**src/rtl/pll_frac_div_sdm.sv**
```systemverilog
// Fractional-N clock divider with a first-order or MASH 1-1 sigma-delta
// modulator choosing the integer divisor of each output period.
// Optional build macro: PLL_FRAC_DIV_DITHER_EN adds a 1-bit LFSR dither to
// the first accumulator input each period.
module pll_frac_div_sdm #(
  parameter int INT_WIDTH  = 6,
  parameter int FRAC_WIDTH = 8
) (
  input  logic                  clkin,
  input  logic                  rst,
  input  logic                  en,
  input  logic                  mode,
  input  logic [INT_WIDTH-1:0]  int_div,
  input  logic [FRAC_WIDTH-1:0] frac_div,
  input  logic                  cfg_load,
  output logic                  clkout,
  output logic                  period_done,
  output logic [INT_WIDTH+1:0]  cur_div,
  output logic                  busy
);

  localparam int NW = INT_WIDTH + 2;
  localparam int FW = FRAC_WIDTH;
  localparam logic signed [NW-1:0] MIN_DIV = NW'(2);

  // Divisors below 2 cannot produce a high and a low phase, so clamp.
  function automatic logic [NW-1:0] clamp_div(input logic signed [NW-1:0] v);
    return (v < MIN_DIV) ? $unsigned(MIN_DIV) : $unsigned(v);
  endfunction

  // ceil(n/2) without needing an extra carry bit.
  function automatic logic [NW-1:0] half_up(input logic [NW-1:0] n);
    return (n >> 1) + NW'(n[0]);
  endfunction

  logic [NW-1:0]        cnt;
  logic [INT_WIDTH-1:0] sh_int;
  logic [FW-1:0]        sh_frac;
  logic                 sh_mode;
  logic                 pending;
  logic [FW-1:0]        acc1;
  logic [FW-1:0]        acc2;
  logic                 c2_prev;

  logic                 period_end;
  logic                 load_now;
  logic                 start;
  logic                 mode_chg;
  logic [INT_WIDTH-1:0] eff_int;
  logic [FW-1:0]        eff_frac;
  logic                 eff_mode;
  logic [FW-1:0]        a1;
  logic [FW-1:0]        a2;
  logic                 cp;
  logic [FW:0]          sum1;
  logic [FW:0]          sum2;
  logic                 c1;
  logic                 c2;
  logic signed [NW-1:0] n_raw;
  logic [NW-1:0]        n_new;
  logic [NW-1:0]        cnt_inc;
  logic                 dither;

`ifdef PLL_FRAC_DIV_DITHER_EN
  logic [14:0] lfsr;

  // x^15 + x^14 + 1 LFSR, stepped once per period alongside the accumulators.
  always_ff @(posedge clkin or posedge rst) begin
    if (rst)        lfsr <= 15'h1;
    else if (start) lfsr <= {lfsr[13:0], lfsr[14] ^ lfsr[13]};
  end

  assign dither = lfsr[0];
`else
  assign dither = 1'b0;
`endif

  // Effective configuration, modulator step and next divisor.
  always_comb begin
    period_end = busy && (cnt == cur_div - NW'(1));
    load_now   = (pending || cfg_load) && (!busy || period_end);
    start      = en && (!busy || period_end);
    eff_int    = load_now ? int_div  : sh_int;
    eff_frac   = load_now ? frac_div : sh_frac;
    eff_mode   = load_now ? mode     : sh_mode;
    // A modulator change restarts from a clean state so the new noise
    // shaping is not polluted by residue of the old one.
    mode_chg   = load_now && (mode != sh_mode);
    a1         = mode_chg ? '0   : acc1;
    a2         = mode_chg ? '0   : acc2;
    cp         = mode_chg ? 1'b0 : c2_prev;
    sum1       = {1'b0, a1} + {1'b0, eff_frac} + {{FW{1'b0}}, dither};
    c1         = sum1[FW];
    sum2       = {1'b0, a2} + {1'b0, sum1[FW-1:0]};
    c2         = sum2[FW];
    if (eff_mode)
      n_raw = $signed({2'b00, eff_int}) + $signed({{(NW-1){1'b0}}, c1})
            + $signed({{(NW-1){1'b0}}, c2}) - $signed({{(NW-1){1'b0}}, cp});
    else
      n_raw = $signed({2'b00, eff_int}) + $signed({{(NW-1){1'b0}}, c1});
    n_new   = clamp_div(n_raw);
    cnt_inc = cnt + NW'(1);
  end

  // Shadow configuration, period counter, modulator state and outputs.
  always_ff @(posedge clkin or posedge rst) begin
    if (rst) begin
      sh_int      <= '0;
      sh_frac     <= '0;
      sh_mode     <= 1'b0;
      pending     <= 1'b0;
      acc1        <= '0;
      acc2        <= '0;
      c2_prev     <= 1'b0;
      cnt         <= '0;
      cur_div     <= '0;
      clkout      <= 1'b0;
      period_done <= 1'b0;
      busy        <= 1'b0;
    end else begin
      if (load_now) begin
        sh_int  <= int_div;
        sh_frac <= frac_div;
        sh_mode <= mode;
      end
      if (load_now)      pending <= 1'b0;
      else if (cfg_load) pending <= 1'b1;

      if (start) begin
        // New period begins on this edge with no idle gap.
        busy        <= 1'b1;
        cnt         <= '0;
        cur_div     <= n_new;
        clkout      <= 1'b1;
        period_done <= 1'b0;
        acc1        <= sum1[FW-1:0];
        if (eff_mode) begin
          acc2    <= sum2[FW-1:0];
          c2_prev <= c2;
        end else begin
          acc2    <= a2;
          c2_prev <= cp;
        end
      end else begin
        // Modulator state holds, except for a clear on a mode change.
        acc1    <= a1;
        acc2    <= a2;
        c2_prev <= cp;
        if (period_end) begin
          busy        <= 1'b0;
          cnt         <= '0;
          clkout      <= 1'b0;
          period_done <= 1'b0;
        end else if (busy) begin
          cnt         <= cnt_inc;
          clkout      <= (cnt_inc < half_up(cur_div));
          period_done <= (cnt_inc == cur_div - NW'(1));
        end
      end
    end
  end

endmodule

```
**config.mk**
```make
export PLATFORM = ihp-sg13g2
export DESIGN_NAME = pll_frac_div_sdm
export DESIGN_NICKNAME = d
export VERILOG_FILES = /design/src/rtl/pll_frac_div_sdm.sv
export SDC_FILE = /design/constraint.sdc
export NUM_CORES = 1
export LEC_CHECK = 0
export ABC_AREA = 1
export ABC_CLOCK_PERIOD_IN_PS = 4500
export BUFFER_PORTS_ARGS = -buffer_cell sg13g2_buf_2
export CAP_MARGIN = 10
export CORE_MARGIN = 20
export CORE_UTILIZATION = 43
export DETAILED_ROUTE_END_ITERATION = 8
export PLACE_DENSITY_LB_ADDON = 0.15
export SYNTH_ARGS = -nofsm -noshare
export SYNTH_HDL_FRONTEND = slang
export SYNTH_SLANG_ARGS = --single-unit
```
**constraint.sdc**
```tcl
create_clock -name clkin -period 4.5 [get_ports clkin]
set_input_delay 0.9 -clock clkin [delete_from_list [all_inputs] [get_ports clkin]]
set_output_delay 0.9 -clock clkin [all_outputs]
set_load 0.02 [all_outputs]
```
Word-level counts from Yosys, hierarchy flattened

Cells that the tools add are included.

Add/sub/neg operators: 8
Multiply operators: 0
Divide/modulo/power cells: 0
$lt $le $gt $ge: 2
Equality and inequality tests: 3
Shift operators: 0
Muxes and demuxes: 26
Bitwise logic cells: 0
Reduce and logical (&&, ||, !) cells: 10

Operators with widths:

| cell                                                                 | number |
|---|---|
| 8-bit 2-to-1 mux                                                     | 11 |
| 8-bit by 8-bit adder with 9-bit output                               | 2 |
| 8-bit == test                                                        | 2 |
| 1-bit 2-to-1 mux                                                     | 14 |
| 7-bit by 1-bit adder with 8-bit output                               | 1 |
| 8-bit by 1-bit adder with 8-bit output, second input constant        | 1 |
| 8-bit by 2-bit adder with 8-bit output                               | 1 |
| 8-bit by 3-bit < comparator with 1-bit output, second input constant | 1 |
| 8-bit < comparator                                                   | 1 |
| 8-bit by 1-bit subtractor with 8-bit output, second input constant   | 1 |
| 8-bit by 2-bit subtractor with 8-bit output                          | 1 |
| 6-bit by 1-bit adder with 7-bit output                               | 1 |
| 6-bit 2-to-1 mux                                                     | 1 |
| 1-bit logical AND                                                    | 4 |
| 2-bit nonzero test                                                   | 2 |
| 3-bit nonzero test                                                   | 1 |
| 1-bit logical OR                                                     | 2 |
| 1-bit zero test                                                      | 1 |
| 1-bit != test                                                        | 1 |

Register bits: 52
Latch bits: 0
Bits in writable memories: 0
Memory bits (read-only): 0
Bits of input ports: 19
Output and inout port bits: 11
Word-level logic and storage cells: 61
Memories: 0

Logic depth before layout (Yosys ltp)

Gate-level depths: netlist of the first run.

Word-level depth: 14
Mapped depth: 48
Depth with buffers taken out: 47

Least setup slack after synthesis of the first run

No wires, ideal clock.

Path kind: register to register
Start: register cur_div[0]
End: register cur_div[3]
Arrival time: 3287 ps
Data required time: 4380 ps
Path slack: 1093 ps
Cell stages (with the launch flop): 37
Path buffers: 2
Path through: dfrbpq_1 nor2_2 nand4_1 nor2_2 xnor2_1 xnor2_1 nand3_1 nand2_2 buf_8 nand2_2 buf_8 o21ai_1 xnor2_1 o21ai_1 nand2_2 nand2_2 nand2_2 nand2_2 nand2_2 nand2_2 nand2_2 nand3_1 nand4_1 nor2_2 nand3_1 nand2_2 nand2_2 nand2_2 inv_1 nor2_1 nand2_2 nand3_1 nand3_1 nand2_1 nand3_1 nand3_1 nand2_1

Cells in the longest elaborated chain, start to end: 14

RTL lines:

| what                                                                                             | RTL line    | RTL |
|---|---|---|
| from (decl)                                                                                      | 18          | `output logic [INT_WIDTH+1:0] cur_div,` |
| from (signal assigned)                                                                           | 133         | `cur_div <= n_new;` |
| 8-bit by 1-bit subtractor with 8-bit output (*)                                                  | 80          | `period_end = busy && (cnt == cur_div - NW'(1));` |
| 8-bit == test (*)                                                                                | 80          |  |
| 1-bit logical AND (*)                                                                            | 80          |  |
| 1-bit logical OR (*)                                                                             | 81, 82      |  |
| 1-bit logical AND                                                                                | 81          | `load_now = (pending \|\| cfg_load) && (!busy \|\| period_end);` |
| 1-bit logical AND                                                                                | 88          | `mode_chg = load_now && (mode != sh_mode);` |
| 8-bit 2-to-1 mux                                                                                 | 89          | `a1 = mode_chg ? '0 : acc1;` |
| 8-bit by 8-bit adder with 9-bit output                                                           | 92          | `sum1 = {1'b0, a1} + {1'b0, eff_frac} + {{FW{1'b0}}, dither};` |
| 8-bit by 8-bit adder with 9-bit output or 6-bit by 1-bit adder with 7-bit output (tied branches) | 94, 97, 100 |  |
| 8-bit by 2-bit adder with 8-bit output                                                           | 98          | `+ $signed({{(NW-1){1'b0}}, c2}) - $signed({{(NW-1){1'b0}}, cp});` |
| 8-bit by 2-bit subtractor with 8-bit output                                                      | 98          |  |
| 8-bit 2-to-1 mux                                                                                 | 96          | `if (eff_mode)` |
| 8-bit by 3-bit < comparator with 1-bit output                                                    | 28          | `return (v < MIN_DIV) ? $unsigned(MIN_DIV) : $unsigned(v);` |
| 8-bit 2-to-1 mux                                                                                 | 28          |  |

Mark *: on every way between the ends. The rest lies on a longest branch, timed or not.
A chain may end at the register's enable or synchronous reset.

Final worst setup path of the first run

Start: register cur_div[4]
End: register cur_div[3]

Same word-level chain as after synthesis.

==> flow_summary.ini, run 1 <==
[grt]
first_global_vias = 3540
grt-ovfl-total = 0
grt_max_degree = 9
antenna_found_initial = 0
grt_first_pass_wirelength_um = 20700
grtUsageTotal_pct = 6.27

[outcome]
run_status = completed

[place]
gpl.final_weighted_congestion = 0.488
numPortBuffers = 28
post-dp-hpwl_um = 10100

[logic_synthesis]
post_synthesis_share_of_cell_area_spent_on_xor_and_xnor_gates_pct = 9.22
ys_ff_latch = 51
library_cell_with_the_highest_instance_count_after_synthesis = sg13g2_nand2_1
most_area_hungry_cell_type_in_the_yosys_netlist = sg13g2_dfrbpq_1
dominant_combinational_cell_family_by_area_after_synthesis = simple AND/OR/NAND/NOR gates
post_synth_instance_area_um2 = 6930
synth.lib_cells_used.distinct = 30
postSynthCellCount = 558
synth_sequential_area_ratio_pct = 36.1
synth-simple-area-share_pct = 36.4
synth.mux.area_fraction_pct = 1.57
yosysTopAreaCellShare_pct = 36.1
dominantRegCellSynth = sg13g2_dfrbpq_1
synthesis.nets = 577
synth.top_cells.by_area = sg13g2_dfrbpq_1 36%, sg13g2_nand2_1 14%, sg13g2_xnor2_1 8.0%
syn-mean-instance-area_um2 = 12.4
netlist_top_cells_count = 133 x sg13g2_nand2_1, 68 x sg13g2_inv_1, 52 x sg13g2_nor2_1
yosys_warnings = 1
synth_compound_gate_area_share_pct = 8.98

[worst_setup_path]
cp_data_required_time_ps = 4630
startpoint_type = flip-flop
slowest_delay_ps = 260
critical_path_arrival_ps = 4070
worst_path_max_delay_cell = sg13g2_nand4_1
worst-r2r-setup-slack_ps = 560
critPathMaxFanout = 7
critical_path.endpoint_type = flip-flop
worst_path_most_repeated_cell = sg13g2_nand2_2
path_class = flip-flop to flip-flop

[floorplanning]
tap_cell_count = 0
overall_die_height_um = 167
top_level_ports = 30
placeableCoreArea_um2 = 15300
floorplan.die_area_um2 = 27900
die_width_um = 167
effective_utilization_at_floorplan_pct = 45.2
row_count = 32

[routing]
drtIter0Drc = 146
first_pass_iters = 4
vias_per_cell = 5.70
routed_wl_um = 12600
ant_nets = 0
routed_wire_length_per_instance_um = 20.8
drt_drc_violations_left = 0
via_count = 3449

[sta]
min_period_ps = 3940
final.setup_skew_ps = 4.90
fanout_violations = 0
finalSetupTns_ps = 0
slew_at_the_pin_closest_to_its_max_slew_limit_ps = 415
report.final.hold_viol_count = 0
finalSetupViolCount = 0
maxSlewViolCount = 0
fin_crit_sh_pct = 87.6
slew_headroom_pct = 83.4
setup_repair_after_global_routing_missed_its_margin = no
fmax_ghz = 0.254

[cts]
postCtsSetupRepairBufs = 0
clock_latency_late_sink_ps = 240
ctsLongestPathBuffers = 2
clock_tree.root_cell = sg13g2_buf_4
cts_buffer_count = 9
ctsHtreeMaxLevel = 3
cts_hold_buf = 0
numClockSinks = 51
path_clk_slew_ps = 50
tritoncts_clock_tree = done
ctsResizeCount = 0

[finish]
antennaDiodeCount = 0
layout.nets = 621
fraction_of_final_layout_cells_sized_beyond_drive_strength_1_pct = 12.7
postLayoutCoreUtil_pct = 47.8
syn2layout_area_growth_pct = 5.84
fill_cells = 962

[job]
max_cap_violations = 0

[hold_path]
hold_path_class = flip-flop to flip-flop
## cell type report
| cell class | count | area (um^2) | area share, % |
|---|---|---|---|
| Timing Repair Buffer | 48 | 399 | 5.44 |
| Clock buffer | 9 | 131 | 1.78 |
| Clock inverter | 5 | 27.2 | 0.371 |
| Tie cell | 1 | 7.26 | 0.0990 |
| Inverter | 69 | 377 | 5.15 |
| Sequential cell | 51 | 2500 | 34.1 |
| Multi-Input combinational cell | 422 | 3890 | 53.1 |
## path summary, 6_finish.rpt
check	cells after the start	startpoint	end
setup reg to reg	38	cur_div[4]	cur_div[3]
hold / removal	2	period_done	period_done
min in group asynchronous	2	rst	acc2[6]
max in group asynchronous	6	rst	acc1[2]
hold reg to reg	2	period_done	period_done
setup / recovery	38	cur_div[4]	cur_div[3]
## worst max-delay path: cells and delay by family (launching register included)
kind / cells / cell delay, ps
and+or+nand+nor: 31 / 2790
buffers and inverters: 2 / 300
AOI/OAI and AO/OA: 3 / 280
xor gates and xnor gates: 2 / 270
DFF: 1 / 210
## layout by cell type (no fill, tap or decap), types with 2 or more instances in the layout
| cell | n |
|---|---|
| sg13g2_nand2_1 | 133 |
| sg13g2_inv_1 | 73 |
| sg13g2_nor2_1 | 52 |
| sg13g2_nand3_1 | 51 |
| sg13g2_dfrbpq_1 | 51 |
| sg13g2_xnor2_1 | 38 |
| sg13g2_o21ai_1 | 34 |
| sg13g2_a21oi_1 | 29 |
| sg13g2_nand2_2 | 28 |
| sg13g2_buf_2 | 28 |
| sg13g2_buf_1 | 20 |
| sg13g2_nand2b_1 | 13 |
| sg13g2_nor2b_1 | 10 |
| sg13g2_buf_4 | 9 |
| sg13g2_xor2_1 | 6 |
| sg13g2_mux2_1 | 6 |
| sg13g2_nor2_2 | 5 |
| sg13g2_nand4_1 | 3 |
| sg13g2_nand2b_2 | 3 |
| sg13g2_a21oi_2 | 2 |
| sg13g2_nor3_1 | 2 |
| sg13g2_a22oi_1 | 2 |
## layer usage
layer	vias to the layer above	wire length [um]	GRT usage [%]	share of wire, %
Metal1	1882	-	-	-
Metal2	1510	6520	15.5	52
Metal3	57	5780	10.2	46
Metal4	0	294	0	2.3
Metal5	-	0	0	0
## sequential cells by signal (all words and copies together) (netlist names)
register     flops
acc1             8
acc2             8
cnt              8
sh_frac          8
cur_div          7
sh_int           6
busy             1
c2_prev          1
clkout           1
pending          1
period_done      1
sh_mode          1
## cells by family (layout without fill, tap and decap cells)
group | Yosys count | in the layout
AND/OR/NAND/NOR | 305 | 305
buffers and inverters | 84 | 131
AO/OA/AOI/OAI | 67 | 67
flip-flops | 51 | 51
XOR/XNOR | 44 | 44
multiplexers | 6 | 6
other | 1 | 1
## metrics by stage
step | cell area, um^2 | hold slack [ps] | std cells | setup WS [ps]
after global placement | 7170 | 285 | 591 | 599
after detailed placement | 7170 | 293 | 591 | 509
final | 7330 | 306 | 605 | 560
after floorplan | 6930 | 283 | 558 | 1090
after CTS | 7330 | 309 | 605 | 529
after global routing | 7330 | 323 | 605 | 49.3
Power of run 1 is left out: the tool's default activity adds up to more than one toggle a clock period on the data nets, which glitch-free logic cannot reach.
==> inputs of run 2 (changes only) <==
--- a/config.mk
+++ b/config.mk
@@ -11,8 +11,9 @@
 export CAP_MARGIN = 10
 export CORE_MARGIN = 20
 export CORE_UTILIZATION = 43
+export CTS_BUF_LIST = sg13g2_buf_16
 export DETAILED_ROUTE_END_ITERATION = 8
-export PLACE_DENSITY_LB_ADDON = 0.15
+export PLACE_DENSITY = 0.72
 export SYNTH_ARGS = -nofsm -noshare
 export SYNTH_HDL_FRONTEND = slang
 export SYNTH_SLANG_ARGS = --single-unit
==> run 2 against run 1 <==
Compared with the run above:
- die area unchanged
- cell area rose by 5.0%
- utilization up 2.4 points
- critical endpoint unchanged
==> flow_summary.ini, run 2 (same netlist as run 1, synthesis figures left out) <==
[sta]
slew_at_the_pin_closest_to_its_max_slew_limit_ps = 398
slew_headroom_pct = 84.1
final.setup_skew_ps = 8.07
finalSetupViolCount = 0
report.final.hold_viol_count = 0
fanout_violations = 0
fmax_ghz = 0.252
fin_crit_sh_pct = 88.1
maxSlewViolCount = 0
setup_repair_after_global_routing_missed_its_margin = no
finalSetupTns_ps = 0
min_period_ps = 3960

[floorplanning]
overall_die_height_um = 167
placeableCoreArea_um2 = 15300
die_width_um = 167
effective_utilization_at_floorplan_pct = 45.2
top_level_ports = 30
row_count = 32
floorplan.die_area_um2 = 27900
tap_cell_count = 0

[grt]
antenna_found_initial = 0
grt-ovfl-total = 0
first_global_vias = 3506
grtUsageTotal_pct = 6.23
grt_first_pass_wirelength_um = 20600
grt_max_degree = 9

[finish]
final_cell_mix = 133 x sg13g2_nand2_1, 73 x sg13g2_inv_1, 52 x sg13g2_nor2_1
layout_commonest_cell = sg13g2_nand2_1
fraction_of_final_layout_cells_sized_beyond_drive_strength_1_pct = 13.5
layout.nets = 631
antennaDiodeCount = 0
syn2layout_area_growth_pct = 11.1

[routing]
routed_wire_length_per_instance_um = 20.3
metal2_length_um = 6930
first_pass_iters = 4
routed_wl_um = 12500
drt_drc_violations_left = 0
ant_nets = 0
metal3WireLength_um = 5160
via_count = 3517
drtIter0Drc = 179
vias_per_cell = 5.72
wl_metal4_um = 421

[worst_setup_path]
critical_path.endpoint_type = flip-flop
worst_setup_path_startpoint = cur_div[0]
worst_path_max_delay_cell = sg13g2_dfrbpq_1
slowest_delay_ps = 230
cp_data_required_time_ps = 4550
path_class = flip-flop to flip-flop
critPathMaxFanout = 6
reg2reg_from = cur_div[0]
startpoint_type = flip-flop
critical_path_arrival_ps = 4010

[cts]
path_clk_slew_ps = 20
clock_tree.root_cell = sg13g2_buf_16
ctsHtreeMaxLevel = 3
numClockSinks = 51
tritoncts_clock_tree = done
clock_latency_late_sink_ps = 170
ctsLongestPathBuffers = 2
cts_buffer_count = 9

[place]
numPortBuffers = 28
post-dp-hpwl_um = 9850
gpl.final_weighted_congestion = 0.498

[hold_path]
launch_point_of_the_worst_hold_path = period_done
hold_path_class = flip-flop to flip-flop

[job]
max_cap_violations = 0

[outcome]
run_status = completed
[run 2: cell count changes in the layout (fill, tap and decap cells not counted)]
cell	delta
sg13g2_buf_1	+4
sg13g2_buf_16	+9
sg13g2_buf_2	+5
sg13g2_buf_4	-8
[run 2: what timing repair did]
action | CTS | global route
setup buffers | 0 | 10
resized for setup | 0 | 3
endpoints found under the setup margin | 0 | 7
hold endpoints to repair | 0 | 0
hold buffers | 0 | 0
[run 2: final timing paths]
path	end	slack, ps	cells after the start
hold / removal	period_done	310	2
min in group asynchronous	pending	1020	2
setup / recovery	cur_div[3]	540	44
max in group asynchronous	sh_int[2]	2930	4
hold reg to reg	period_done	310	2
setup reg to reg	cur_div[3]	540	44
[run 2: layer usage]
metal,GRT usage [%],vias to the layer above,part of all wire (%)
Metal1,-,1905,-
Metal3,9.15,61,41
Metal5,0,-,0
Metal2,16.4,1551,55
Metal4,0.289,0,3.4
[run 2: critical path, delay by kind of cell (launching register included)]
kind	cells	cell delay (ps)
AND/OR/NAND/NOR	36	2860
buffers and inverters	5	500
AO/OA/AOI/OAI	3	250
flip-flops	1	230
[run 2: stage by stage]
stage,area (um^2),util [%],hold WS (ps),cells,setup slack [ps]
5_1_grt,7700,50.2,336,615,4.52
3_5_place_dp,7170,46.8,304,591,356
2_1_floorplan,6930,-,283,558,1090
6_report,7700,50.2,311,615,537
4_1_cts,7610,49.6,311,605,325
3_3_place_gp,7170,46.8,298,591,539
[run 2: layout make-up]
class	count	area, um^2
fill	921	7630
multi-input combinational	422	3890
sequential	51	2500
timing repair buffer	58	488
clock buffer	9	408
inverter	69	377
clock inverter	5	27.2
tie	1	7.26
Power of run 2 is left out for the same reason.
==> inputs of run 3 (changes only) <==
--- a/config.mk
+++ b/config.mk
@@ -6,7 +6,7 @@
 export NUM_CORES = 1
 export LEC_CHECK = 0
 export ABC_AREA = 1
-export ABC_CLOCK_PERIOD_IN_PS = 4500
+export ABC_CLOCK_PERIOD_IN_PS = 4300
 export BUFFER_PORTS_ARGS = -buffer_cell sg13g2_buf_2
 export CAP_MARGIN = 10
 export CORE_MARGIN = 20
==> constraint.sdc (replaced) <==
create_clock -name clkin -period 4.3 [get_ports clkin]
set_input_delay 0.86 -clock clkin [delete_from_list [all_inputs] [get_ports clkin]]
set_output_delay 0.86 -clock clkin [all_outputs]
set_load 0.02 [all_outputs]
==> run 3 against run 2 <==
Compared with the run above:
- sequential share of layout area decreased by 0.31 points
- via count grew 4.2%
- first-iteration DRC count up 8.9%
- clock skew shrank 4.9 ps
- final cell count grew 0.98%
- non-clock buffer count is 6 higher
- setup slack got worse by 190 ps
- global-route usage increased by 0.066 points
- fmax increased by 0.25%
==> flow_summary.ini, run 3 (same netlist as run 1, synthesis figures left out) <==
[worst_setup_path]
cp_data_required_time_ps = 4340
crit-reg2reg-capture = cur_div[1]
critical_path.endpoint_type = flip-flop
worst_path_most_repeated_cell = sg13g2_nand2_2
worst-r2r-setup-slack_ps = 350
critPathMaxFanout = 6
worst_r2r_path_depth = 44
worst-path-buf-inv = 6
critical_path_arrival_ps = 3990
worst_path_max_delay_cell = sg13g2_dfrbpq_2
reg2reg_from = cur_div[1]
path_class = flip-flop to flip-flop
family_with_the_most_delay_on_the_worst_path = simple AND/OR/NAND/NOR gates
startpoint_type = flip-flop
slowest_delay_ps = 220

[routing]
via_count = 3666
first_pass_iters = 4
routed_wl_um = 12800
drt_drc_violations_left = 0
routed_wire_length_per_instance_um = 20.6
ant_nets = 0
drtIter0Drc = 195
vias_per_cell = 5.90

[grt]
antenna_found_initial = 0
grtUsageTotal_pct = 6.30
first_global_vias = 3631
grt-ovfl-total = 0
grt_max_degree = 9
grt_first_pass_wirelength_um = 21100

[hold_path]
hold-path-cell-count = 2
min_to = period_done
launch_point_of_the_worst_hold_path = period_done
hold_path_class = flip-flop to flip-flop

[floorplanning]
top_level_ports = 30
placeableCoreArea_um2 = 15300
row_count = 32
effective_utilization_at_floorplan_pct = 45.2
overall_die_height_um = 167
floorplan.die_area_um2 = 27900
die_width_um = 167
tap_cell_count = 0

[sta]
fanout_violations = 0
min_period_ps = 3950
slew_at_the_pin_closest_to_its_max_slew_limit_ps = 389
maxSlewViolCount = 0
finalSetupViolCount = 0
fin_crit_sh_pct = 91.9
slew_headroom_pct = 84.5
fmax_ghz = 0.253
final.setup_skew_ps = 3.20
report.final.hold_viol_count = 0

[finish]
antennaDiodeCount = 0
layout.nets = 637
fill_cells = 917
regArea_um2 = 2500
final_cell_mix = 129 x sg13g2_nand2_1, 71 x sg13g2_inv_1, 51 x sg13g2_nand3_1
syn2layout_area_growth_pct = 12.4
multi_input_area_um2 = 3910
design_area_um2 = 7780
layout_commonest_cell = sg13g2_nand2_1
fraction_of_final_layout_cells_sized_beyond_drive_strength_1_pct = 14.8

[place]
post-dp-hpwl_um = 10000
post_detailed_placement_cell_area_um2 = 7180
gpl.final_weighted_congestion = 0.492
numPortBuffers = 28

[cts]
path_clk_slew_ps = 20
cts_buffer_count = 9
tritoncts_clock_tree = done
cts_hold_buf = 0
clock_latency_late_sink_ps = 160
ctsHtreeMaxLevel = 3
ctsLongestPathBuffers = 2
numClockSinks = 51
clock_tree.root_cell = sg13g2_buf_16

[job]
max_cap_violations = 0

[outcome]
run_status = completed
-- run 3: changes by cell type in the layout (fill, tap and decap cells not counted), moves of 3 or more --
| cell | change |
|---|---|
| sg13g2_buf_1 | +7 |
| sg13g2_nand2_2 | +4 |
| sg13g2_buf_2 | -3 |
| sg13g2_nand2_1 | -4 |
-- run 3: worst max path at each step --
stage / from / end / slack, ps / cells past startpoint
2_1_floorplan: cur_div[0] / cur_div[3] / 890 / 36
3_3_place_gp: cur_div[1] / cur_div[0] / 470 / 40
3_5_place_dp: cur_div[1] / cur_div[0] / 240 / 40
4_1_cts: cur_div[1] / cur_div[0] / 220 / 38
5_1_grt: cur_div[1] / cur_div[0] / -20 / 43
6_report: cur_div[1] / cur_div[1] / 350 / 44
-- run 3: cell type report --
type | count | area share (%)
Multi-Input combinational cell | 422 | 50.3
Sequential cell | 51 | 32.1
Timing Repair Buffer | 64 | 6.95
Clock buffer | 9 | 5.24
Inverter | 69 | 4.94
Clock inverter | 5 | 0.350
Tie cell | 1 | 0.0932
-- run 3: per-stage QoR --
stage	util (%)	hold WS, ps	setup slack [ps]	instances	TNS, ps
global route	50.8	321	-19.6	621	-35.6
floorplan	-	283	893	558	0
CTS	49.7	304	220	606	0
global placement	46.9	288	473	592	0
finish	50.8	299	347	621	0
detailed placement	46.9	295	240	592	0
-- run 3: timing repair --
| item | in CTS | in global routing |
|---|---|---|
| endpoints found under the hold margin | 0 | 0 |
| setup buffers | 0 | 15 |
| setup endpoints to repair | 0 | 7 |
| gates resized for setup | 0 | 15 |
-- run 3: worst min-delay path, cell delays in order (launching register included) --
cell	delay, ps
sg13g2_dfrbpq_1	180
sg13g2_nand2_1	50
sg13g2_o21ai_1	40
-- run 3: per-layer routing --
layer   GRT usage (%)  share of wire (%)  wire length [um]  vias to the layer above
Metal1              -                  -                 -                     1914
Metal2           16.3                 53              6720                     1633
Metal3           9.52                 42              5330                      117
Metal4          0.209                5.7               732                        2
Metal5              0              0.023                 3                        -
Power of run 3 is left out for the same reason.
